==> src/rtl/ram_arbiter.sv <==
// ram_arbiter: shares one single-port ram between instruction fetch and the
// load/store port. Data has priority, fetch is protected by a starvation
// counter, and sub-word stores become a read cycle followed by a write cycle.
module ram_arbiter #(
    parameter int unsigned STARVE_LIMIT = 3,
    parameter int unsigned ADDR_W       = 16
) (
    input  logic              clk,
    input  logic              reset,
    input  logic              if_req,
    input  logic [ADDR_W-1:0] if_addr,
    output logic              if_ready,
    output logic              if_rvalid,
    output logic [31:0]       if_rdata,
    input  logic              d_req,
    input  logic              d_we,
    input  logic [3:0]        d_be,
    input  logic [ADDR_W-1:0] d_addr,
    input  logic [31:0]       d_wdata,
    output logic              d_ready,
    output logic              d_rvalid,
    output logic [31:0]       d_rdata,
    output logic              ram_we,
    output logic [ADDR_W-1:0] ram_address,
    output logic [31:0]       ram_in,
    input  logic [31:0]       ram_out
);

    localparam int unsigned WORD_W = 32;
    localparam int unsigned CNT_W  = 4;
    localparam int unsigned BE_W   = 4;
    localparam logic [CNT_W-1:0] LIMIT = CNT_W'(STARVE_LIMIT);

    typedef enum logic {IDLE, RMW} state_t;

    state_t              state_q, state_d;
    logic [CNT_W-1:0]    starve_q, starve_d;
    logic [WORD_W-1:0]   merged_q, merged_d;
    logic [ADDR_W-1:0]   saved_addr_q, saved_addr_d;
    logic                if_rvalid_q, if_rvalid_d;
    logic                d_rvalid_q, d_rvalid_d;
    logic [WORD_W-1:0]   if_rdata_q, if_rdata_d;
    logic [WORD_W-1:0]   d_rdata_q, d_rdata_d;
    logic                fetch_wins;
    logic                if_grant;
    logic                d_grant;

    assign if_ready  = if_grant;
    assign d_ready   = d_grant;
    assign if_rvalid = if_rvalid_q;
    assign d_rvalid  = d_rvalid_q;
    assign if_rdata  = if_rdata_q;
    assign d_rdata   = d_rdata_q;

    // Arbitration, ram port drive, store merge and next-state computation.
    always_comb begin
        if_grant     = 1'b0;
        d_grant      = 1'b0;
        fetch_wins   = 1'b0;
        ram_we       = 1'b0;
        ram_address  = if_addr;
        ram_in       = d_wdata;
        state_d      = state_q;
        merged_d     = merged_q;
        saved_addr_d = saved_addr_q;
        if_rvalid_d  = 1'b0;
        d_rvalid_d   = 1'b0;
        if_rdata_d   = if_rdata_q;
        d_rdata_d    = d_rdata_q;

        if (state_q == RMW) begin
            // Write half of a partial store; dropped if reset is asserted now.
            ram_we      = reset;
            ram_address = saved_addr_q;
            ram_in      = merged_q;
            state_d     = IDLE;
        end else if (reset) begin
            fetch_wins = if_req && (!d_req || (starve_q == LIMIT));
            if (fetch_wins) begin
                if_grant    = 1'b1;
                if_rvalid_d = 1'b1;
                if_rdata_d  = ram_out;
            end else if (d_req) begin
                d_grant     = 1'b1;
                ram_address = d_addr;
                if (!d_we) begin
                    d_rvalid_d = 1'b1;
                    d_rdata_d  = ram_out;
                end else if (d_be == 4'b1111) begin
                    ram_we = 1'b1;
                end else if (d_be != 4'b0000) begin
                    saved_addr_d = d_addr;
                    for (int i = 0; i < int'(BE_W); i++) begin
                        merged_d[8*i +: 8] = d_be[i] ? d_wdata[8*i +: 8] : ram_out[8*i +: 8];
                    end
                    state_d = RMW;
                end
            end
        end

        // Count consecutive denied fetch cycles, saturating at the limit.
        if (if_req && !if_grant) begin
            starve_d = (starve_q == LIMIT) ? starve_q : starve_q + CNT_W'(1);
        end else begin
            starve_d = '0;
        end
    end

    // State and response registers with synchronous active-low reset.
    always_ff @(posedge clk) begin
        if (!reset) begin
            state_q      <= IDLE;
            starve_q     <= '0;
            merged_q     <= '0;
            saved_addr_q <= '0;
            if_rvalid_q  <= 1'b0;
            d_rvalid_q   <= 1'b0;
            if_rdata_q   <= '0;
            d_rdata_q    <= '0;
        end else begin
            state_q      <= state_d;
            starve_q     <= starve_d;
            merged_q     <= merged_d;
            saved_addr_q <= saved_addr_d;
            if_rvalid_q  <= if_rvalid_d;
            d_rvalid_q   <= d_rvalid_d;
            if_rdata_q   <= if_rdata_d;
            d_rdata_q    <= d_rdata_d;
        end
    end

endmodule

==> config.mk <==
export PLATFORM = asap7
export DESIGN_NAME = ram_arbiter
export DESIGN_NICKNAME = d
export VERILOG_FILES = /design/src/rtl/ram_arbiter.sv
export SDC_FILE = /design/constraint.sdc
export NUM_CORES = 1
export LEC_CHECK = 0
export ABC_AREA = 1
export BUFFER_PORTS_ARGS = -buffer_cell BUFx3_ASAP7_75t_R
export CAP_MARGIN = 5
export CORE_UTILIZATION = 35
export CORNER = BC
export CTS_CLUSTER_DIAMETER = 15
export DETAILED_ROUTE_END_ITERATION = 8
export PLACE_DENSITY = 0.7
export SLEW_MARGIN = 20
export SYNTH_ARGS = -nofsm -noshare
export SYNTH_HDL_FRONTEND = slang
export SYNTH_SLANG_ARGS = --single-unit
==> constraint.sdc <==
# times in ps, capacitances in fF
create_clock -name clk -period 300 [get_ports clk]
set_input_delay 90 -clock clk [delete_from_list [all_inputs] [get_ports clk]]
set_output_delay 90 -clock clk [all_outputs]
set_load 0.5 [all_outputs]
==> results of run 1 <==
## state kept, by name (all words and copies together), names as in the netlist
signal,count
d_rdata,32
if_rdata,32
merged_q,32
saved_addr_q,16
starve_q,4
d_rvalid,1
if_rvalid,1
state_q,1
## per-layer routing
metal | routed length, um | global-route usage | vias up
M7 | 0 | 0 | -
M1 | - | - | 3142
M3 | 1112 | 0.1518 | 442
M6 | 0 | 0 | 0
M2 | 967 | 0.1774 | 4100
M4 | 258 | 0.03406 | 138
M5 | 161 | 0.03707 | 0
## Yosys cell counts (2+ instances only)
library cell,instances
AOI21x1_ASAP7_75t_R,115
OAI21x1_ASAP7_75t_R,117
NAND3x1_ASAP7_75t_R,49
AO21x1_ASAP7_75t_R,66
INVx1_ASAP7_75t_R,127
DFFHQNx1_ASAP7_75t_R,119
BUFx3_ASAP7_75t_R,12
BUFx6f_ASAP7_75t_R,2
AND2x2_ASAP7_75t_R,66
AOI211x1_ASAP7_75t_R,2
NOR2x1_ASAP7_75t_R,90
NAND2x2_ASAP7_75t_R,4
BUFx2_ASAP7_75t_R,45
NAND2x1_ASAP7_75t_R,20
AND4x1_ASAP7_75t_R,2
## timing repair
item                                    4_1_cts  5_1_grt
pin swaps                                     3        9
endpoints found under the setup margin       18       26
resized for setup                             3       15
gates cloned                                  2        2
setup buffers                                 5       10
## critical path: stages, from the launching register on
cell and delay, ps:
DFFHQNx1_ASAP7_75t_R 43, NAND2x2_ASAP7_75t_R 15, INVx2_ASAP7_75t_R 7, AOI21x1_ASAP7_75t_R 12, OAI21x1_ASAP7_75t_R 9, BUFx6f_ASAP7_75t_R 17
INVx5_ASAP7_75t_R 9, BUFx6f_ASAP7_75t_R 14, NAND2x1_ASAP7_75t_R 7, AOI21x1_ASAP7_75t_R 9, BUFx3_ASAP7_75t_R 13
## final timing paths
kind	from	endpoint	slack, ps	cells after the start
max	starve_q[3]	ram_address[7]	-10	10
max reg2reg	starve_q[2]	if_rdata[2]	32	8
min	d_rdata[31]	d_rdata[31]	36	1
min reg2reg	d_rdata[31]	d_rdata[31]	36	1
## cell families after synthesis
group                  synth area share
AO/OA/AOI/OAI                    0.3210
XOR/XNOR                       0.003103
buffers and inverters            0.1056
flip-flops                       0.3357
AND/OR/NAND/NOR                  0.2346
## placed cells by master (no fill, tap or decap)
cell type	count
BUFx3_ASAP7_75t_R	245
BUFx16f_ASAP7_75t_R	1
BUFx4f_ASAP7_75t_R	9
AND2x2_ASAP7_75t_R	66
BUFx10_ASAP7_75t_R	16
AO21x1_ASAP7_75t_R	66
BUFx4_ASAP7_75t_R	1
AND4x1_ASAP7_75t_R	2
NOR2x2_ASAP7_75t_R	4
AND3x1_ASAP7_75t_R	1
INVx4_ASAP7_75t_R	1
AOI21x1_ASAP7_75t_R	115
INVx5_ASAP7_75t_R	1
AOI211x1_ASAP7_75t_R	2
NOR2x1_ASAP7_75t_R	86
INVx3_ASAP7_75t_R	1
DFFHQNx2_ASAP7_75t_R	1
NAND3x2_ASAP7_75t_R	1
AND5x1_ASAP7_75t_R	1
BUFx24_ASAP7_75t_R	2
INVx1_ASAP7_75t_R	125
BUFx6f_ASAP7_75t_R	11
NAND2x2_ASAP7_75t_R	7
NAND2x1_ASAP7_75t_R	17
DFFHQNx1_ASAP7_75t_R	118
NAND3x1_ASAP7_75t_R	48
XNOR2x2_ASAP7_75t_R	1
INVx2_ASAP7_75t_R	3
XOR2x2_ASAP7_75t_R	1
OAI21x1_ASAP7_75t_R	117
## cell type report
type | instances | area share
multi-input combinational | 535 | 0.4442
sequential | 119 | 0.2645
clock inverter | 1 | 0.0005555
tap | 126 | 0.02800
timing repair inverter | 1 | 0.0007777
timing repair buffer | 259 | 0.1822
clock buffer | 26 | 0.03611
inverter | 129 | 0.04366
## metrics by stage
stage	total power, mW	instances	util	setup TNS (ps)
after global placement	1.081	1150	0.4255	0
after detailed placement	1.083	1150	0.4255	0
after CTS	1.748	1184	0.4442	-244.7
after floorplan	0.9325	846	-	0
after global routing	1.796	1196	0.4507	-303.0
final	1.746	1196	0.4507	-124.6
## power breakdown
part	internal, mW	leakage (nW)	switching [mW]
sequential	0.645	19.5	0.0210
combinational	0.197	57.0	0.211
clock	0.425	4.41	0.246
==> impl_metrics.sql, run 1 <==
INSERT INTO impl_metrics (metric_group, metric, value, unit) VALUES
('logic_synthesis', 'synth_sequential_area_ratio', '0.3357', ''),
('worst_setup_path', 'end_kind', 'output port', ''),
('cells_and_area', 'final-seq-area', '34.72', 'sq um'),
('timing', 'finalWorstPathRequiredPeriod', '309.7', 'ps'),
('logic_synthesis', 'netlist.top_cell.by_area', 'DFFHQNx1_ASAP7_75t_R', ''),
('detailed_routing', 'total_wire_length_after_detailed_routing', '2499', 'um'),
('floorplan', 'core-area', '291.2', 'sq um'),
('global_route', 'grt_overflow_total', '0', ''),
('detailed_routing', 'avgRoutedWirePerCell', '2.089', 'um'),
('timing', 'fin_hold_ws', '36.30', 'ps'),
('cells_and_area', 'post_route_cells_drive_above_1_share', '0.3477', ''),
('logic_synthesis', 'dominantRegCellSynth', 'DFFHQNx1_ASAP7_75t_R', ''),
('logic_synthesis', 'yosysWarnings', '1', ''),
('place', 'worst_setup_slack_before_clock_tree_synthesis', '1.522', 'ps'),
('worst_setup_path', 'cp_max_fo', '5', ''),
('worst_setup_path', 'critical_path_startpoint_category', 'flop', ''),
('floorplan', 'die_area', '368.1', 'sq um'),
('timing', 'final_hold_viol_count', '0', ''),
('floorplan', 'start_util', '0.3550', ''),
('cells_and_area', 'antenna-diode-count', '0', ''),
('cells_and_area', 'multi_input_comb_area', '58.29', 'sq um'),
('clock_network', 'cts_htree_levels', '4', ''),
('min_path', 'hold_class', 'flop to flop', ''),
('timing', 'final.setup_skew', '3.053', 'ps'),
('logic_synthesis', 'synth.net_count', '951', ''),
('logic_synthesis', 'netlist_instances', '846', ''),
('place', 'port_buffers', '221', ''),
('timing', 'finalSetupViolations', '17', ''),
('detailed_routing', 'drt_first_iter_violations', '62', ''),
('place', 'place.detailed.hpwl', '1811', 'um'),
('place', 'gp_routability_congestion', '0.5481', ''),
('clock_network', 'numCtsBuffers', '17', ''),
('clock_network', 'insertion_delay', '61', 'ps'),
('clock_network', 'clk_pin_slew', '11', 'ps'),
('detailed_routing', 'dr_total_vias', '7822', ''),
('clock_network', 'cts_tree', 'built', ''),
('timing', 'timing.max_slew.rel_slack', '0.3527', ''),
('logic_synthesis', 'synth.lib_cells_used.distinct', '25', ''),
('power', 'irDropWorstVdd', '4313', 'uV'),
('timing', 'worst_slack', '-9.674', 'ps'),
('place', 'postPlaceCellArea', '123.9', 'sq um'),
('timing', 'fmax', '3.229', 'GHz'),
('global_route', 'grt_max_degree', '85', ''),
('worst_setup_path', 'timing.setup.critical_path_class', 'flop to output port', ''),
('cells_and_area', 'area_growth_syn_to_layout', '26.95', '%'),
('detailed_routing', 'remaining_drc_errors', '0', ''),
('power', 'leakage', '80.82', 'nW'),
('timing', 'rsz0062_at_grt', 'true', ''),
('power', 'p_per_cell_area', '13300', 'nW/um^2'),
('detailed_routing', 'ant_nets', '0', ''),
('clock_network', 'cts.sinks', '119', ''),
('logic_synthesis', 'synth_area_leaders', 'DFFHQNx1_ASAP7_75t_R 34%, OAI21x1_ASAP7_75t_R 13%, AOI21x1_ASAP7_75t_R 13%, NOR2x1_ASAP7_75t_R 7.6%, NAND3x1_ASAP7_75t_R 7.6%', ''),
('worst_setup_path', 'cp_data_arrival_time', '220', 'ps'),
('detailed_routing', 'drt-pass1-iter-count', '4', ''),
('run', 'max_cap_violations', '0', ''),
('logic_synthesis', 'syn_area_per_cell', '0.1222', 'sq um'),
('logic_synthesis', 'async_flop_share', '0', ''),
('timing', 'timing.final.max_slew_violations', '0', ''),
('floorplan', 'num_io_pins', '222', ''),
('cells_and_area', 'fin_nets', '1167', ''),
('clock_network', 'ctsRootBufferMaster', 'BUFx4_ASAP7_75t_R', ''),
('logic_synthesis', 'syn-cell-area', '103.4', 'sq um'),
('global_route', 'grt_util_all_layers', '0.08122', ''),
('worst_setup_path', 'cp_data_required_time', '210', 'ps'),
('global_route', 'grt_first_pass_wirelength', '3776', 'um'),
('status', 'result_of_the_run', 'finished with violations', ''),
('logic_synthesis', 'synth_largest_type_area_fraction', '0.3357', ''),
('logic_synthesis', 'synth_seq_cells', '119', ''),
('timing', 'worst_slew_pin_slew', '207.1', 'ps'),
('clock_network', 'cts.hold.buffers_added', '0', ''),
('detailed_routing', 'post_drt_via_cell_ratio', '6.540', ''),
('cells_and_area', 'number_of_fill_cells', '1477', ''),
('timing', 'final_min_period_over_clock_period', '1.032', ''),
('floorplan', 'die_height', '19.19', 'um'),
('floorplan', 'row_count', '63', ''),
('clock_network', 'clock_path_buffers', '2', ''),
('global_route', 'number_of_global_route_vias_before_repair', '7455', ''),
('cells_and_area', 'final_cell_area', '131.2', 'sq um'),
('status', 'failed_checks', 'setup timing', ''),
('floorplan', 'floorplan.die.width', '19.19', 'um');
No activity file was read; power rests on OpenSTA's default activity.
==> run 2, diff against run 1 <==
ABC_AREA = 0   (was 1)
PLACE_DENSITY = 0.69   (was 0.7)
clock period = 360 ps   (was 300 ps; I/O delays follow)
==> impl_metrics.sql, run 2 <==
INSERT INTO impl_metrics (metric_group, metric, value, unit) VALUES
('timing', 'timing.max_slew.rel_slack', '0.2066', ''),
('logic_synthesis', 'yosysWarnings', '1', ''),
('worst_setup_path', 'end_kind', 'output port', ''),
('timing', 'finalWorstPathRequiredPeriod', '345.2', 'ps'),
('worst_setup_path', 'timing.setup.critical_path_class', 'input pin to output port', ''),
('worst_setup_path', 'regToRegSetupSlack', '71', 'ps'),
('floorplan', 'floorplan.die.width', '18.35', 'um'),
('logic_synthesis', 'synth.lib_cells_used.distinct', '25', ''),
('logic_synthesis', 'synth_fa_ha_area_frac', '0', ''),
('cells_and_area', 'number_of_fill_cells', '1371', ''),
('worst_setup_path', 'worst-path-buf-inv', '3', ''),
('detailed_routing', 'drt-pass1-iter-count', '4', ''),
('logic_synthesis', 'synthXorXnorAreaFrac', '0', ''),
('floorplan', 'die_height', '18.35', 'um'),
('logic_synthesis', 'ys_top_cells_by_count', '140 x INVx1_ASAP7_75t_R, 119 x DFFHQNx1_ASAP7_75t_R, 97 x AND2x2_ASAP7_75t_R, 97 x AO21x1_ASAP7_75t_R, 82 x OR3x1_ASAP7_75t_R', ''),
('logic_synthesis', 'post-synth-top-count-cell', 'INVx1_ASAP7_75t_R', ''),
('logic_synthesis', 'syn-cell-area', '93.56', 'sq um'),
('floorplan', 'start_util', '0.3541', ''),
('logic_synthesis', 'synth_comb_area_leader', 'compound AO/OA/AOI/OAI gates', ''),
('cells_and_area', 'mostFrequentLayoutCell', 'BUFx3_ASAP7_75t_R', ''),
('timing', 'rsz0062_at_grt', 'false', ''),
('logic_synthesis', 'synth-simple-area-share', '0.2484', ''),
('clock_network', 'cts_tree', 'built', ''),
('floorplan', 'die_area', '336.7', 'sq um'),
('place', 'place.detailed.hpwl', '1762', 'um'),
('timing', 'worst_slew_pin_slew', '253.9', 'ps'),
('timing', 'finalSetupViolations', '0', ''),
('global_route', 'number_of_global_route_vias_before_repair', '7163', ''),
('cells_and_area', 'post_route_cells_drive_above_1_share', '0.4769', ''),
('clock_network', 'cts_htree_levels', '4', ''),
('logic_synthesis', 'synth_area_leaders', 'DFFHQNx1_ASAP7_75t_R 37%, OA211x2_ASAP7_75t_R 10%, AND2x2_ASAP7_75t_R 9.1%, AO21x1_ASAP7_75t_R 9.1%, OR3x1_ASAP7_75t_R 7.7%', ''),
('timing', 'final_min_period_over_clock_period', '0.9590', ''),
('min_path', 'hold_class', 'flop to flop', ''),
('timing', 'setup_tns', '0', 'ps'),
('global_route', 'grt_max_degree', '153', ''),
('power', 'clock_share_of_power', '0.456', ''),
('power', 'irDropWorstVdd', '6356', 'uV'),
('floorplan', 'row_count', '60', ''),
('detailed_routing', 'total_wire_length_after_detailed_routing', '2521', 'um'),
('worst_setup_path', 'worst_path_dominant_cell_family', 'buffers and inverters', ''),
('power', 'netSwitchingFraction', '0.2272', ''),
('logic_synthesis', 'synth.net_count', '907', ''),
('worst_setup_path', 'worstPathCellList', 'BUFx3 -> BUFx6f -> AND3x1 -> BUFx3', ''),
('global_route', 'grt_util_all_layers', '0.08891', ''),
('power', 'share_comb_of_total_power', '0.191', ''),
('logic_synthesis', 'synth_sequential_area_ratio', '0.3709', ''),
('worst_setup_path', 'critPathMostFrequentCell', 'BUFx3_ASAP7_75t_R', ''),
('place', 'gp_routability_congestion', '0.5573', ''),
('worst_setup_path', 'cp_data_arrival_time', '237', 'ps'),
('detailed_routing', 'avgRoutedWirePerCell', '2.259', 'um'),
('global_route', 'grt_overflow_total', '0', ''),
('power', 'p_per_cell_area', '13220', 'nW/um^2'),
('worst_setup_path', 'cp_data_required_time', '252', 'ps'),
('detailed_routing', 'post_drt_via_cell_ratio', '7.018', ''),
('clock_network', 'insertion_delay', '62', 'ps'),
('detailed_routing', 'dr_total_vias', '7832', ''),
('worst_setup_path', 'critical_path_startpoint_category', 'input pin', ''),
('logic_synthesis', 'netlist_instances', '802', ''),
('power', 'netSwitchingPower', '0.3559', 'mW'),
('clock_network', 'cts.sinks', '119', ''),
('floorplan', 'core-area', '264.2', 'sq um'),
('detailed_routing', 'routed-wl-m3', '1114', 'um'),
('logic_synthesis', 'syn_area_per_cell', '0.1167', 'sq um'),
('detailed_routing', 'wl_m4', '296', 'um'),
('floorplan', 'num_io_pins', '222', ''),
('clock_network', 'cts_setup_buffers', '0', ''),
('timing', 'final_hold_viol_count', '0', ''),
('logic_synthesis', 'synth_seq_cells', '119', ''),
('logic_synthesis', 'dominantRegCellSynth', 'DFFHQNx1_ASAP7_75t_R', ''),
('power', 'cell_internal_pwr', '1.210', 'mW'),
('logic_synthesis', 'synth_compound_gate_area_share', '0.2486', ''),
('worst_setup_path', 'cpPeakStageDelay', '37', 'ps'),
('power', 'leakage', '80.42', 'nW'),
('cells_and_area', 'most-common-layout-cells', '233 x BUFx3_ASAP7_75t_R, 139 x INVx1_ASAP7_75t_R, 118 x DFFHQNx1_ASAP7_75t_R', ''),
('clock_network', 'clk_pin_slew', '10', 'ps'),
('place', 'port_buffers', '221', ''),
('clock_network', 'ctsRootBufferMaster', 'BUFx4_ASAP7_75t_R', ''),
('cells_and_area', 'fin_nets', '1089', ''),
('run', 'max_cap_violations', '0', ''),
('detailed_routing', 'm2Wirelength', '1013', 'um'),
('worst_setup_path', 'cp_max_fo', '152', ''),
('logic_synthesis', 'async_flop_share', '0', ''),
('global_route', 'grt_first_pass_wirelength', '3840', 'um'),
('clock_network', 'numCtsBuffers', '17', ''),
('worst_setup_path', 'cpMaxStageDelayCell', 'AND3x1_ASAP7_75t_R', ''),
('timing', 'final.setup_skew', '3.612', 'ps'),
('status', 'result_of_the_run', 'complete, no violations', ''),
('timing', 'fmax', '2.897', 'GHz'),
('power', 'seq_power_share', '0.353', ''),
('cells_and_area', 'antenna-diode-count', '0', ''),
('detailed_routing', 'ant_nets', '0', ''),
('logic_synthesis', 'netlist.top_cell.by_area', 'DFFHQNx1_ASAP7_75t_R', ''),
('detailed_routing', 'remaining_drc_errors', '0', ''),
('clock_network', 'clock_path_buffers', '2', ''),
('detailed_routing', 'drt_first_iter_violations', '135', ''),
('timing', 'timing.final.max_slew_violations', '0', ''),
('logic_synthesis', 'synth_largest_type_area_fraction', '0.3709', ''),
('cells_and_area', 'area_growth_syn_to_layout', '26.62', '%'),
('timing', 'fin_hold_ws', '51.54', 'ps');
==> run 2: cell types whose count changed after synthesis, sizes merged, moves of 31 or more <==
cell   change
AND2      +32
AOI21    -115
OA211     +80
AO21      +31
NOR2      -85
AND5      +32
NAND3     -48
OR3       +82
OAI21    -114
==> run 2: power groups by stage <==
stage | registers [mW] | logic (mW) | clock network (mW)
3_3_place_gp | 0.568 | 0.297 | 0
3_5_place_dp | 0.568 | 0.298 | 0
6_report | 0.554 | 0.298 | 0.714
5_1_grt | 0.554 | 0.313 | 0.737
4_1_cts | 0.554 | 0.299 | 0.720
2_1_floorplan | 0.567 | 0.192 | 0
==> run 2: kinds of logic (layout without fill, tap and decap cells) <==
| logic type | after synthesis | in the layout |
|---|---|---|
| buffers and inverters | 215 | 409 |
| flip-flops | 119 | 119 |
| AO/OA/AOI/OAI | 218 | 218 |
| AND/OR/NAND/NOR | 250 | 250 |
==> run 2: layout make-up <==
class	instances	area, sq um	share of cell area
inverter	140	6.138	0.05182
sequential	119	34.72	0.2930
tap	120	3.499	0.02954
clock buffer	30	6.371	0.05378
timing repair buffer	238	21.11	0.1782
clock inverter	1	0.07290	0.0006154
multi-input combinational	468	46.55	0.3930
==> run 2: final timing paths <==
check / endpoint / cells past startpoint / from
worst min register to register: merged_q[21] / 2 / merged_q[21]
worst max-delay path: d_ready / 4 / reset
worst min-delay path: merged_q[21] / 2 / merged_q[21]
worst max register to register: merged_q[8] / 5 / state_q
==> run 2: worst register-to-register path: stages (launching register included) <==
cell and delay [ps]:
DFFHQNx2_ASAP7_75t_R 46, BUFx3_ASAP7_75t_R 48, NAND2x1_ASAP7_75t_R 47, AO31x2_ASAP7_75t_R 33, NOR2x2_ASAP7_75t_R 46, OA211x2_ASAP7_75t_R 67
==> run 2: stage by stage <==
step	utilization	instances	worst slack, ps	power (mW)	instance area, sq um
final	0.4484	1116	14.76	1.566	118.5
after global routing	0.4484	1116	8.373	1.604	118.5
after CTS	0.4482	1116	16.36	1.573	118.4
after detailed placement	0.4238	1085	23.03	0.8658	112.0
after global placement	0.4238	1085	22.81	0.8646	112.0
after floorplan	-	802	38.46	0.7581	93.56
==> run 2: routing by layer <==
layer,track usage,part of all wire,vias to the layer above
M7,0,0,-
M6,0,0,0
M5,0.02658,0.038,0
M4,0.04756,0.12,120
M3,0.1621,0.44,514
M2,0.2026,0.40,4117
M1,-,-,3081
==> run 2: repair_timing <==
action	in CTS	in global routing
endpoints found under the setup margin	0	8
hold buffers	0	0
gates resized for setup	0	1
==> run 3, diff against run 2 <==
BUFFER_PORTS_ARGS = default   (was -buffer_cell BUFx3_ASAP7_75t_R)
CORE_MARGIN = 2.5   (was default)
DONT_BUFFER_PORTS = 1   (was default)
PLACE_DENSITY = 0.61   (was 0.69)
==> impl_metrics.sql, run 3 (synthesis gave the netlist of run 2 again) <==
INSERT INTO impl_metrics (metric_group, metric, value, unit) VALUES
('clock_network', 'clock_path_buffers', '2', ''),
('global_route', 'number_of_global_route_vias_before_repair', '6039', ''),
('detailed_routing', 'remaining_drc_errors', '0', ''),
('detailed_routing', 'drt_first_iter_violations', '278', ''),
('power', 'p_per_cell_area', '14450', 'nW/um^2'),
('floorplan', 'row_count', '59', ''),
('cells_and_area', 'area_growth_syn_to_layout', '5.002', '%'),
('power', 'leakage', '64.14', 'nW'),
('cells_and_area', 'post_layout_nonfiller_instances', '887', ''),
('floorplan', 'die_area', '455.8', 'sq um'),
('worst_setup_path', 'cp_data_arrival_time', '252', 'ps'),
('detailed_routing', 'post_drt_via_cell_ratio', '7.807', ''),
('cells_and_area', 'mostFrequentLayoutCell', 'INVx1_ASAP7_75t_R', ''),
('global_route', 'grt_util_all_layers', '0.06995', ''),
('timing', 'final.setup_skew', '5.272', 'ps'),
('place', 'place.detailed.hpwl', '1954', 'um'),
('detailed_routing', 'routed-wl-m3', '1119', 'um'),
('detailed_routing', 'total_wire_length_after_detailed_routing', '2762', 'um'),
('worst_setup_path', 'end_kind', 'output port', ''),
('run', 'max_cap_violations', '0', ''),
('detailed_routing', 'wl_m4', '413', 'um'),
('clock_network', 'numCtsBuffers', '17', ''),
('timing', 'worst_slew_pin_slew', '199.3', 'ps'),
('worst_setup_path', 'cp_max_fo', '153', ''),
('worst_setup_path', 'critical_path_startpoint_category', 'input pin', ''),
('place', 'postPlaceCellArea', '91.96', 'sq um'),
('min_path', 'holdCritStartpoint', 'merged_q[24]', ''),
('global_route', 'grt_overflow_total', '0', ''),
('detailed_routing', 'dr_total_vias', '6925', ''),
('status', 'result_of_the_run', 'complete, no violations', ''),
('floorplan', 'die_height', '21.35', 'um'),
('worst_setup_path', 'regToRegSetupSlack', '12', 'ps'),
('min_path', 'hold_class', 'flop to flop', ''),
('worst_setup_path', 'worstPathCellList', 'NAND2x2 -> AO31x2 -> BUFx6f -> OA21x2 -> AOI22x1', ''),
('timing', 'final_min_period_over_clock_period', '0.9999', ''),
('clock_network', 'cts_tree', 'built', ''),
('global_route', 'grt_first_pass_wirelength', '3922', 'um'),
('min_path', 'min_delay_endpoint', 'merged_q[24]', ''),
('detailed_routing', 'avgRoutedWirePerCell', '3.114', 'um'),
('timing', 'timing.max_slew.rel_slack', '0.3772', ''),
('place', 'gp_routability_congestion', '0.5194', ''),
('clock_network', 'insertion_delay', '63', 'ps'),
('cells_and_area', 'fin_nets', '862', ''),
('timing', 'finalWorstPathRequiredPeriod', '360.0', 'ps'),
('detailed_routing', 'm2Wirelength', '1037', 'um'),
('worst_setup_path', 'cpMaxStageDelayCell', 'AO31x2_ASAP7_75t_R', ''),
('worst_setup_path', 'cp_data_required_time', '252', 'ps'),
('place', 'port_buffers', '0', ''),
('power', 'irDropWorstVdd', '4047', 'uV'),
('clock_network', 'cts.sinks', '119', ''),
('cells_and_area', 'final_cell_area', '98.24', 'sq um'),
('floorplan', 'core-area', '259.8', 'sq um'),
('cells_and_area', 'post_route_cells_drive_above_1_share', '0.3238', ''),
('cells_and_area', 'antenna-diode-count', '0', ''),
('detailed_routing', 'ant_nets', '0', ''),
('global_route', 'grt_max_degree', '154', ''),
('clock_network', 'cts_htree_levels', '4', ''),
('min_path', 'depth_of_the_worst_hold_timing_path', '2', ''),
('timing', 'timing.final.max_slew_violations', '0', ''),
('floorplan', 'num_io_pins', '222', ''),
('floorplan', 'floorplan.die.width', '21.35', 'um'),
('timing', 'fmax', '2.778', 'GHz'),
('detailed_routing', 'drt-pass1-iter-count', '4', ''),
('worst_setup_path', 'cpPeakStageDelay', '29', 'ps'),
('worst_setup_path', 'timing.setup.critical_path_class', 'input pin to output port', ''),
('clock_network', 'clk_pin_slew', '10', 'ps'),
('timing', 'rsz0062_at_grt', 'false', ''),
('floorplan', 'start_util', '0.3601', ''),
('clock_network', 'ctsRootBufferMaster', 'BUFx4_ASAP7_75t_R', ''),
('worst_setup_path', 'r2r-start', 'state_q', ''),
('timing', 'final_hold_viol_count', '0', ''),
('cells_and_area', 'most-common-layout-cells', '139 x INVx1_ASAP7_75t_R, 118 x DFFHQNx1_ASAP7_75t_R, 97 x AND2x2_ASAP7_75t_R, 97 x AO21x1_ASAP7_75t_R, 82 x OR3x1_ASAP7_75t_R', ''),
('worst_setup_path', 'worstRegToRegCells', '5', ''),
('place', 'placedCellCount', '855', ''),
('timing', 'finalSetupViolations', '0', ''),
('worst_setup_path', 'critical_path.reg2reg.endpoint', 'merged_q[24]', ''),
('timing', 'setup_tns', '0', 'ps'),
('cells_and_area', 'number_of_fill_cells', '1250', '');
run 3: cell count changes in the layout (fill, tap and decap cells not counted):
cell                 delta
AND2x4_ASAP7_75t_R      -1
INVx3_ASAP7_75t_R       +2
NAND2x2_ASAP7_75t_R     +1
INVx2_ASAP7_75t_R       -1
AND2x2_ASAP7_75t_R      +1
BUFx4f_ASAP7_75t_R      +4
BUFx3_ASAP7_75t_R     -228
BUFx2_ASAP7_75t_R       -1
NAND2x1_ASAP7_75t_R     -1
BUFx12_ASAP7_75t_R      -3
run 3: through the flow:
| stage | setup WS, ps | total power, mW | utilization | hold WS (ps) |
|---|---|---|---|---|
| detailed placement | 32.40 | 0.7563 | 0.3540 | 50.91 |
| floorplan | 38.46 | 0.7581 | - | 50.13 |
| global route | 2.912 | 1.457 | 0.3782 | 49.53 |
| finish | 0.04330 | 1.420 | 0.3782 | 51.41 |
| CTS | 13.41 | 1.428 | 0.3775 | 49.91 |
| global placement | 30.49 | 0.7551 | 0.3540 | 51.07 |
run 3: cell type report:
| cell class | count | area [sq um] | share of cell area |
|---|---|---|---|
| multi-input combinational | 468 | 46.55 | 0.4739 |
| sequential | 119 | 34.72 | 0.3534 |
| inverter | 140 | 6.153 | 0.06263 |
| clock buffer | 29 | 5.949 | 0.06055 |
| tap | 118 | 3.441 | 0.03503 |
| timing repair buffer | 11 | 1.283 | 0.01306 |
| clock inverter | 2 | 0.1458 | 0.001484 |
run 3: metal layers:
layer  GRT usage  part of all wire  vias up
M3        0.1203              0.41      491
M1             -                 -     2627
M2        0.1446              0.38     3676
M7             0                 0        -
M4       0.05304              0.15      129
M6             0            0.0011        0
M5       0.02916             0.068        2
run 3: critical path: cells and delay by family:
family	cells	cell delay, ps
AND/OR/NAND/NOR	1	20
buffers and inverters	1	20
AO/OA/AOI/OAI	3	60
run 3: worst max-delay path by stage:
| stage | slack (ps) | from | depth (start not counted) | endpoint |
|---|---|---|---|---|
| 6_report | 0.04 | reset | 5 | ram_address[14] |
| 5_1_grt | 3 | reset | 5 | ram_address[11] |
| 3_3_place_gp | 30 | reset | 5 | ram_address[14] |
| 4_1_cts | 13 | state_q | 3 | ram_in[0] |
| 3_5_place_dp | 32 | d_req | 5 | merged_q[29] |
| 2_1_floorplan | 38 | reset | 6 | ram_address[11] |
run 3: power by group:
group | switching [mW] | internal [mW] | total [mW]
combinational | 0.0885 | 0.0985 | 0.187
sequential | 0.0124 | 0.542 | 0.554
clock | 0.216 | 0.462 | 0.678
total | 0.317 | 1.10 | 1.42
run 3: timing repair:
action,in CTS,in global routing
hold buffers,0,0
pin swaps,0,1
setup buffers,0,1
setup endpoints to repair,3,53
endpoints found under the hold margin,0,0
gates resized for setup,1,1
